<file path="src/rtl/mem_stage.sv">
// MEM stage of the pipelined LEGv8 core: drives the multi-cycle data memory,
// owns NZCV, resolves branches and registers results toward MEM/WB and IF.
module mem_stage #(
   parameter int WORDSIZE    = 64,
   parameter int REGADDRSIZE = 5,
   parameter int FLAGSIZE    = 4
) (
   input  logic                   clk,
   input  logic                   rst_n,
   input  logic                   valid_in,
   input  logic [6:0]             control_in,
   input  logic [WORDSIZE-1:0]    branchpc_in,
   input  logic [WORDSIZE-1:0]    alures_in,
   input  logic [WORDSIZE-1:0]    movres_in,
   input  logic [WORDSIZE-1:0]    readreg2_in,
   input  logic [FLAGSIZE-1:0]    flags_in,
   input  logic [REGADDRSIZE-1:0] rd_in,
   output logic                   stall,
   output logic                   mem_req,
   output logic                   mem_we,
   output logic [WORDSIZE-1:0]    mem_addr,
   output logic [WORDSIZE-1:0]    mem_wdata,
   input  logic                   mem_ack,
   input  logic [WORDSIZE-1:0]    mem_rdata,
   output logic                   wb_valid,
   output logic                   wb_regwrite,
   output logic [REGADDRSIZE-1:0] wb_rd,
   output logic [WORDSIZE-1:0]    wb_data,
   output logic                   pc_take,
   output logic [WORDSIZE-1:0]    pc_target,
   output logic [FLAGSIZE-1:0]    flags,
   output logic [1:0]             state_dbg
);

   typedef enum logic [1:0] {
      IDLE = 2'd0,
      REQ  = 2'd1,
      DONE = 2'd2
   } state_t;

   state_t                   state_q, state_d;
   logic                     mem_req_q, mem_req_d;
   logic                     mem_we_q, mem_we_d;
   logic [WORDSIZE-1:0]      mem_addr_q, mem_addr_d;
   logic [WORDSIZE-1:0]      mem_wdata_q, mem_wdata_d;
   logic [WORDSIZE-1:0]      rdata_q, rdata_d;
   logic                     wb_valid_q, wb_valid_d;
   logic                     wb_regwrite_q, wb_regwrite_d;
   logic [REGADDRSIZE-1:0]   wb_rd_q, wb_rd_d;
   logic [WORDSIZE-1:0]      wb_data_q, wb_data_d;
   logic                     pc_take_q, pc_take_d;
   logic [WORDSIZE-1:0]      pc_target_q, pc_target_d;
   logic [FLAGSIZE-1:0]      flags_q, flags_d;

   logic regwrite, movsel, memread, memwrite, condbr, uncondbr, setflags;
   logic memop, advance, taken;

   // ARMv8 condition evaluation; NV (4'hF) is treated as always.
   function automatic logic cond_pass(input logic [3:0] cc, input logic [FLAGSIZE-1:0] f);
      logic n, z, c, v, r;
      n = f[3];
      z = f[2];
      c = f[1];
      v = f[0];
      case (cc[3:1])
         3'd0:    r = z;
         3'd1:    r = c;
         3'd2:    r = n;
         3'd3:    r = v;
         3'd4:    r = c & ~z;
         3'd5:    r = (n == v);
         3'd6:    r = ~z & (n == v);
         default: r = 1'b1;
      endcase
      if (cc[0] && cc[3:1] != 3'd7) r = ~r;
      return r;
   endfunction

   // Memory handshake: mem_req rises with address/data/we and holds them
   // stable until the one-cycle mem_ack, which is only honoured while in REQ.
   always_comb begin
      regwrite = control_in[6];
      movsel   = control_in[5];
      memread  = control_in[4];
      memwrite = control_in[3];
      condbr   = control_in[2];
      uncondbr = control_in[1];
      setflags = control_in[0];

      memop   = valid_in & (memread | memwrite);
      stall   = memop & (state_q != DONE);
      advance = valid_in & ~stall;
      taken   = uncondbr | (condbr & cond_pass(rd_in[3:0], flags_q));

      state_d       = state_q;
      mem_req_d     = mem_req_q;
      mem_we_d      = mem_we_q;
      mem_addr_d    = mem_addr_q;
      mem_wdata_d   = mem_wdata_q;
      rdata_d       = rdata_q;
      wb_rd_d       = wb_rd_q;
      wb_data_d     = wb_data_q;
      pc_target_d   = pc_target_q;
      flags_d       = flags_q;

      case (state_q)
         IDLE: begin
            if (memop) begin
               mem_addr_d  = alures_in;
               mem_wdata_d = readreg2_in;
               mem_we_d    = memwrite;
               mem_req_d   = 1'b1;
               state_d     = REQ;
            end
         end
         REQ: begin
            if (mem_ack) begin
               rdata_d   = mem_rdata;
               mem_req_d = 1'b0;
               state_d   = DONE;
            end
         end
         DONE:    state_d = IDLE;
         default: state_d = IDLE;
      endcase

      wb_valid_d    = advance;
      wb_regwrite_d = advance & regwrite;
      pc_take_d     = advance & taken;
      if (advance) begin
         wb_rd_d = rd_in;
         if (memread && !memwrite) wb_data_d = rdata_q;
         else if (movsel)          wb_data_d = movres_in;
         else                      wb_data_d = alures_in;
      end
      if (advance && taken)    pc_target_d = branchpc_in;
      if (advance && setflags) flags_d     = flags_in;
   end

   always_ff @(posedge clk) begin
      if (!rst_n) begin
         state_q       <= IDLE;
         mem_req_q     <= 1'b0;
         mem_we_q      <= 1'b0;
         mem_addr_q    <= '0;
         mem_wdata_q   <= '0;
         rdata_q       <= '0;
         wb_valid_q    <= 1'b0;
         wb_regwrite_q <= 1'b0;
         wb_rd_q       <= '0;
         wb_data_q     <= '0;
         pc_take_q     <= 1'b0;
         pc_target_q   <= '0;
         flags_q       <= '0;
      end else begin
         state_q       <= state_d;
         mem_req_q     <= mem_req_d;
         mem_we_q      <= mem_we_d;
         mem_addr_q    <= mem_addr_d;
         mem_wdata_q   <= mem_wdata_d;
         rdata_q       <= rdata_d;
         wb_valid_q    <= wb_valid_d;
         wb_regwrite_q <= wb_regwrite_d;
         wb_rd_q       <= wb_rd_d;
         wb_data_q     <= wb_data_d;
         pc_take_q     <= pc_take_d;
         pc_target_q   <= pc_target_d;
         flags_q       <= flags_d;
      end
   end

   assign mem_req     = mem_req_q;
   assign mem_we      = mem_we_q;
   assign mem_addr    = mem_addr_q;
   assign mem_wdata   = mem_wdata_q;
   assign wb_valid    = wb_valid_q;
   assign wb_regwrite = wb_regwrite_q;
   assign wb_rd       = wb_rd_q;
   assign wb_data     = wb_data_q;
   assign pc_take     = pc_take_q;
   assign pc_target   = pc_target_q;
   assign flags       = flags_q;
   assign state_dbg   = state_q;

endmodule

</file>
<file path="config.mk">
export PLATFORM = ihp-sg13g2
export DESIGN_NAME = mem_stage
export DESIGN_NICKNAME = d
export VERILOG_FILES = /design/src/rtl/mem_stage.sv
export SDC_FILE = /design/constraint.sdc
export NUM_CORES = 1
export LEC_CHECK = 0
export ABC_AREA = 1
export BUFFER_PORTS_ARGS = -buffer_cell sg13g2_buf_2
export CELL_PAD_IN_SITES_DETAIL_PLACEMENT = 0
export CELL_PAD_IN_SITES_GLOBAL_PLACEMENT = 1
export CORE_MARGIN = 35
export CORE_UTILIZATION = 40
export DETAILED_ROUTE_END_ITERATION = 8
export PLACE_DENSITY = 0.9
export SYNTH_ARGS = -nofsm -noshare
export SYNTH_HDL_FRONTEND = slang
export SYNTH_SLANG_ARGS = --single-unit
</file>
<file path="constraint.sdc">
create_clock -name clk -period 1.82 [get_ports clk]
set_input_delay 0.455 -clock clk [delete_from_list [all_inputs] [get_ports clk]]
set_output_delay 0.455 -clock clk [all_outputs]
set_load 0.02 [all_outputs]
</file>
# Word-level counts from Yosys, hierarchy flattened
# Index checks and enable logic that the tools add are counted.
[word_totals]
inputBits = 340
wordCells = 60
out_inout_bits = 273
reg_bits = 336
[classes]
n_eq_ne = 12
reduce_logical = 12
n_mux = 10
n_bitwise = 13
[op_table]
columns = ["cell", "n"]
rows = [
  ["$mux W64", 2],
  ["$eq A3 B3 Y1 const B", 3],
  ["$and A1 B1 Y1", 8],
  ["$pmux W1 S7", 1],
  ["$eq A3 B2 Y1 const B", 2],
  ["$ne A2 B2 Y1 const B", 3],
  ["$reduce_and A2 Y1", 3],
  ["$logic_and A1 B1 Y1", 4],
  ["$mux W2", 2],
  ["$pmux W2 S2", 1],
  ["$eq A3 B1 Y1 const B", 1],
  ["$logic_not A3 Y1", 1],
  ["$mux W1", 3],
  ["$ne A3 B3 Y1 const B", 1],
  ["$not A1 Y1", 3],
  ["$reduce_and A3 Y1", 1],
  ["$eq A2 B1 Y1 const B", 1],
  ["$logic_not A2 Y1", 1],
  ["$or A1 B1 Y1", 2],
  ["$pmux W1 S2", 1],
  ["$reduce_bool A2 Y1", 1],
  ["$eq A1 B1 Y1", 1],
  ["$logic_not A1 Y1", 1],
]

# Logic depth before layout (Yosys ltp)
[logic_depth]
depth_word = 8
mapped_depth = 16
mapped_depth_nobuf = 14

# Worst setup path after synthesis
# OpenSTA, ideal clock, no wires.
[synth_path]
path_kind = "input to register"
startpoint = "in rd_in[3]"
endpoint = "reg pc_target_q[14] (netlist: pc_target[14])"
arrival_time_ns = 1.293
required_time_ns = 1.702
cell_stages = 16
path_buffers = 2
path_slack_ns = 0.409
setup_ns = 0.118
cell_sequence = "inv_4 -> a21oi_2 -> nand2_2 -> nand2_1 -> nand2_1 -> nand2_1 -> nand2_1 -> nand2_1 -> nand3_1 -> nand2_1 -> nand2_2 -> nand2_2 -> buf_8 -> buf_16 -> nand2b_2 -> nor2b_2"
[synth_between]
elab_chain_len = 7
elab_cells_between_ends = 15
[synth_rtl]
columns = ["element", "line_no", "text"]
rows = [
  ["start: declaration", "17", "input logic [REGADDRSIZE-1:0] rd_in,"],
  ["$eq A3 B3 Y1, or another cell as far along", "65", "case (cc[3:1])"],
  ["$pmux W1 S7", "65", ""],
  ["$not A1 Y1", "75", "if (cc[0] && cc[3:1] != 3'd7) r = ~r;"],
  ["$mux W1 *", "75", ""],
  ["$and A1 B1 Y1 *", "93", "taken = uncondbr | (condbr & cond_pass(rd_in[3:0], flags_q));"],
  ["$or A1 B1 Y1 *", "93", ""],
  ["$logic_and A1 B1 Y1 *", "136", "if (advance && taken) pc_target_d = branchpc_in;"],
  ["end signal: assignment", "167", "pc_target_q <= pc_target_d;"],
  ["end: declaration", "52", "logic [WORDSIZE-1:0] pc_target_q, pc_target_d;"],
]
# Every way passes the cells marked *; elsewhere a longest branch is shown, timed or not.
# A chain may end at the register's enable or synchronous reset.

# Worst setup path after layout
[layout_path]
startpoint = "reg flags_q[2] (netlist: flags[2])"
endpoint = "reg pc_target_q[27] (netlist: pc_target[27])"
[layout_between]
elab_chain_len = 8
elab_cells_between_ends = 9
[layout_rtl]
columns = ["element", "line_no", "text"]
rows = [
  ["start: declaration", "53", "logic [FLAGSIZE-1:0] flags_q, flags_d;"],
  ["start signal: assignment", "168", "flags_q <= flags_d;"],
  ["$not A1 Y1", "70, 72", ""],
  ["$and A1 B1 Y1, on equally long branches", "72, 70", ""],
  ["$pmux W1 S7 *", "65", ""],
  ["$not A1 Y1", "75", ""],
  ["$mux W1 *", "75", ""],
  ["$and A1 B1 Y1 *", "93", ""],
  ["$or A1 B1 Y1 *", "93", ""],
  ["$logic_and A1 B1 Y1 *", "136", ""],
]
# Marks and branches as above.

==> impl_metrics.json <==
{
  "grt_pass1_wl_microns": 130000,
  "finalNetCount": 3300,
  "maxCapViolCount": 0,
  "syn_to_final_growth_pct": 38.3,
  "dieArea_sq_mm": 0.117,
  "grt_max_degree": 9,
  "cp-end-kind": "flip-flop",
  "cts.sinks": 336,
  "portBuffers": 612,
  "syn_area_per_cell_sq_um": 16.0,
  "cts_tree": "built",
  "final_max_slew_viol_count": 0,
  "cts_made_buffers": 51,
  "final_hold_viol_count": 0,
  "start_util_pct": 40.6,
  "required_ps": 2040,
  "totalWireLength_microns": 94100,
  "hold_start": "mem_wdata[48]",
  "r2r-start": "flags[2]",
  "die_w_microns": 342,
  "clock_skew_ps": 14.9,
  "synth_common_cells": "dfrbpq_1, a21oi_1, o21ai_1",
  "synth_ff_type": "dfrbpq_1",
  "yosysWarnings": 1,
  "synth-seq-cells": 336,
  "crit_fanout": 8,
  "dr_wl_metal3_microns": 43500,
  "rsz0062_at_grt": "no",
  "setup_violations": 0,
  "coreArea_sq_mm": 0.0728,
  "wl_per_cell_microns": 31.7,
  "synth_seq_area_share_pct": 55.7,
  "worstMarginPinSlew_ps": 248,
  "clkSlewWorstSetupHoldPaths_ps": 30,
  "fin_crit_sh_pct": 86.4,
  "grt_overflow": 0,
  "cts-resized-gates": 0,
  "synthCells": 1844,
  "clock_latency_ps": 340,
  "placementRows": 71,
  "ios": 613,
  "rrSetupSlack_ps": 250,
  "crit_arrival_ps": 1790,
  "maxSlewHeadroom_pct": 90.1,
  "firstDrtPassIters": 5,
  "reg2reg_to": "pc_target[27]",
  "place.gp.congestion": 0.632,
  "vdd_drop_max_mv": 8.10,
  "critPathLaunchType": "flip-flop",
  "worstHoldPathCells": 2,
  "synth.most_common_cell": "dfrbpq_1",
  "drc": 0,
  "hpwl_microns": 80300,
  "status": "complete, no violations",
  "n_antenna_cell": 0,
  "cts-root-buf": "buf_8",
  "ys_types": 23,
  "post-place-ws_ps": -33.6,
  "fin_crit_ps": 1570,
  "fin_setup_tns_ps": 0,
  "netlist.area_leader.share_pct": 55.7,
  "grt_pass1_vias": 15900,
  "fin_util_pct": 56.1,
  "nWellTaps": 0,
  "final_layout_size_suffix_gt1_share_pct": 28.2,
  "crit_type": "flip-flop to flip-flop",
  "power_w": 0.0197,
  "layout_setup_ws_ps": 248,
  "via_count": 15800,
  "grt_antenna_before_repair": 0,
  "cts_hold_buf": 0,
  "syn_area_sq_mm": 0.0295,
  "viasPerCell": 5.32,
  "clk_path_buf_depth": 3,
  "timing.fmax_mhz": 636,
  "htree_levels": 3,
  "fillCellCount": 4055,
  "holdPathEnd": "mem_wdata[48]",
  "leakage_nw": 2250,
  "grt_use_total_pct": 10.1,
  "hp-class": "flip-flop to flip-flop",
  "synth_area_leaders": "dfrbpq_1, a21oi_1, o21ai_1",
  "pwr_density_cell_mw_per_mm2": 483,
  "drt_iter0_drc": 947,
  "drv_fanout": 0,
  "metal4_length_microns": 3130,
  "die_h_microns": 342,
  "worst_r2r_path_depth": 16,
  "postRouteAntennaNets": 0,
  "cts_setup_buffers": 0,
  "yosysTopAreaCell": "dfrbpq_1",
  "wl_metal2_microns": 47500
}
## area by class of cell
| cell class | instances | area [sq um] | share of cell area (%) |
|---|---|---|---|
| tie | 336 | 2440 | 5.97 |
| multi-input combinational | 1063 | 10000 | 24.5 |
| inverter | 301 | 1650 | 4.05 |
| clock buffer | 57 | 2390 | 5.85 |
| sequential | 336 | 16500 | 40.3 |
| timing repair buffer | 871 | 7900 | 19.3 |
## power breakdown
group          total [W]  internal [W]  switching (W)
Combinational    0.00244       0.00101        0.00143
Sequential        0.0109        0.0107       0.000179
Clock            0.00643       0.00417        0.00226
## cells by family (layout without fill, tap and decap cells)
group                  count (synthesis)  in the layout  synth area share [%]
AO/OA/AOI/OAI                        646            646                  19.9
buffers and inverters                444           1229                  10.4
flip-flops                           336            336                  55.7
multiplexers                          22             22                  1.35
other                                  1            336                0.0246
AND/OR/NAND/NOR                      395            395                  12.6
## state kept, by name (all words and copies together), names as in the netlist, 2 cells and up
register	cells
flags	4
mem_addr	64
mem_wdata	64
pc_target	64
rdata_q	64
state_dbg	2
wb_data	64
wb_rd	5
## worst max path at each step
stage	end	start	slack (ps)	depth (start not counted)
floorplan	pc_target[14]	rd_in[3]	410	16
global placement	pc_target[62]	rd_in[2]	9	16
CTS	pc_target[27]	flags[1]	210	16
finish	pc_target[27]	flags[2]	250	16
detailed placement	pc_target[27]	rd_in[3]	-30	18
global route	pc_target[54]	flags[3]	40	15
## placed cells by master, fill, tap and decap left out
cell	count
nand2_1	107
and2_1	1
nor2b_2	49
inv_2	2
nand2_2	5
buf_8	31
mux2_1	22
inv_1	297
nand3_1	69
nand2b_2	49
buf_4	8
buf_16	48
nor2b_1	16
tiehi	336
o21ai_1	318
a21oi_1	327
buf_2	641
inv_4	2
buf_1	200
nor2_1	62
dfrbpq_1	336
a21oi_2	1
nand2b_1	37
## critical path: stages (launching register included)
cell and delay [ps]:
dfrbpq_1 220, inv_1 120, nand3_1 60, nand2_1 50, nor2_1 70, nand2_1 70, nand2_1 40, nand2_1 50
nand3_1 60, nand2_1 70, nand2_2 50, buf_1 130, buf_1 110, buf_1 160, nand3_1 110, nand2_1 60
nor2b_2 30
## per-stage QoR
step           cell area (sq um)  hold WS [ps]  instances
6_report                   40800           284       2964
2_1_floorplan              32000           267       2179
3_5_place_dp               38400           277       2907
3_3_place_gp               38400           273       2905
5_1_grt                    40800           219       2964
4_1_cts                    40800           242       2964
## metal layers
layer	GRT usage (%)	vias up	share of wire, %
Metal5	0	-	0.0074
Metal4	0.125	3	3.3
Metal2	24.0	7185	50
Metal3	16.8	440	46
Metal1	-	8127	-
No activity file was read; power rests on OpenSTA's default activity.
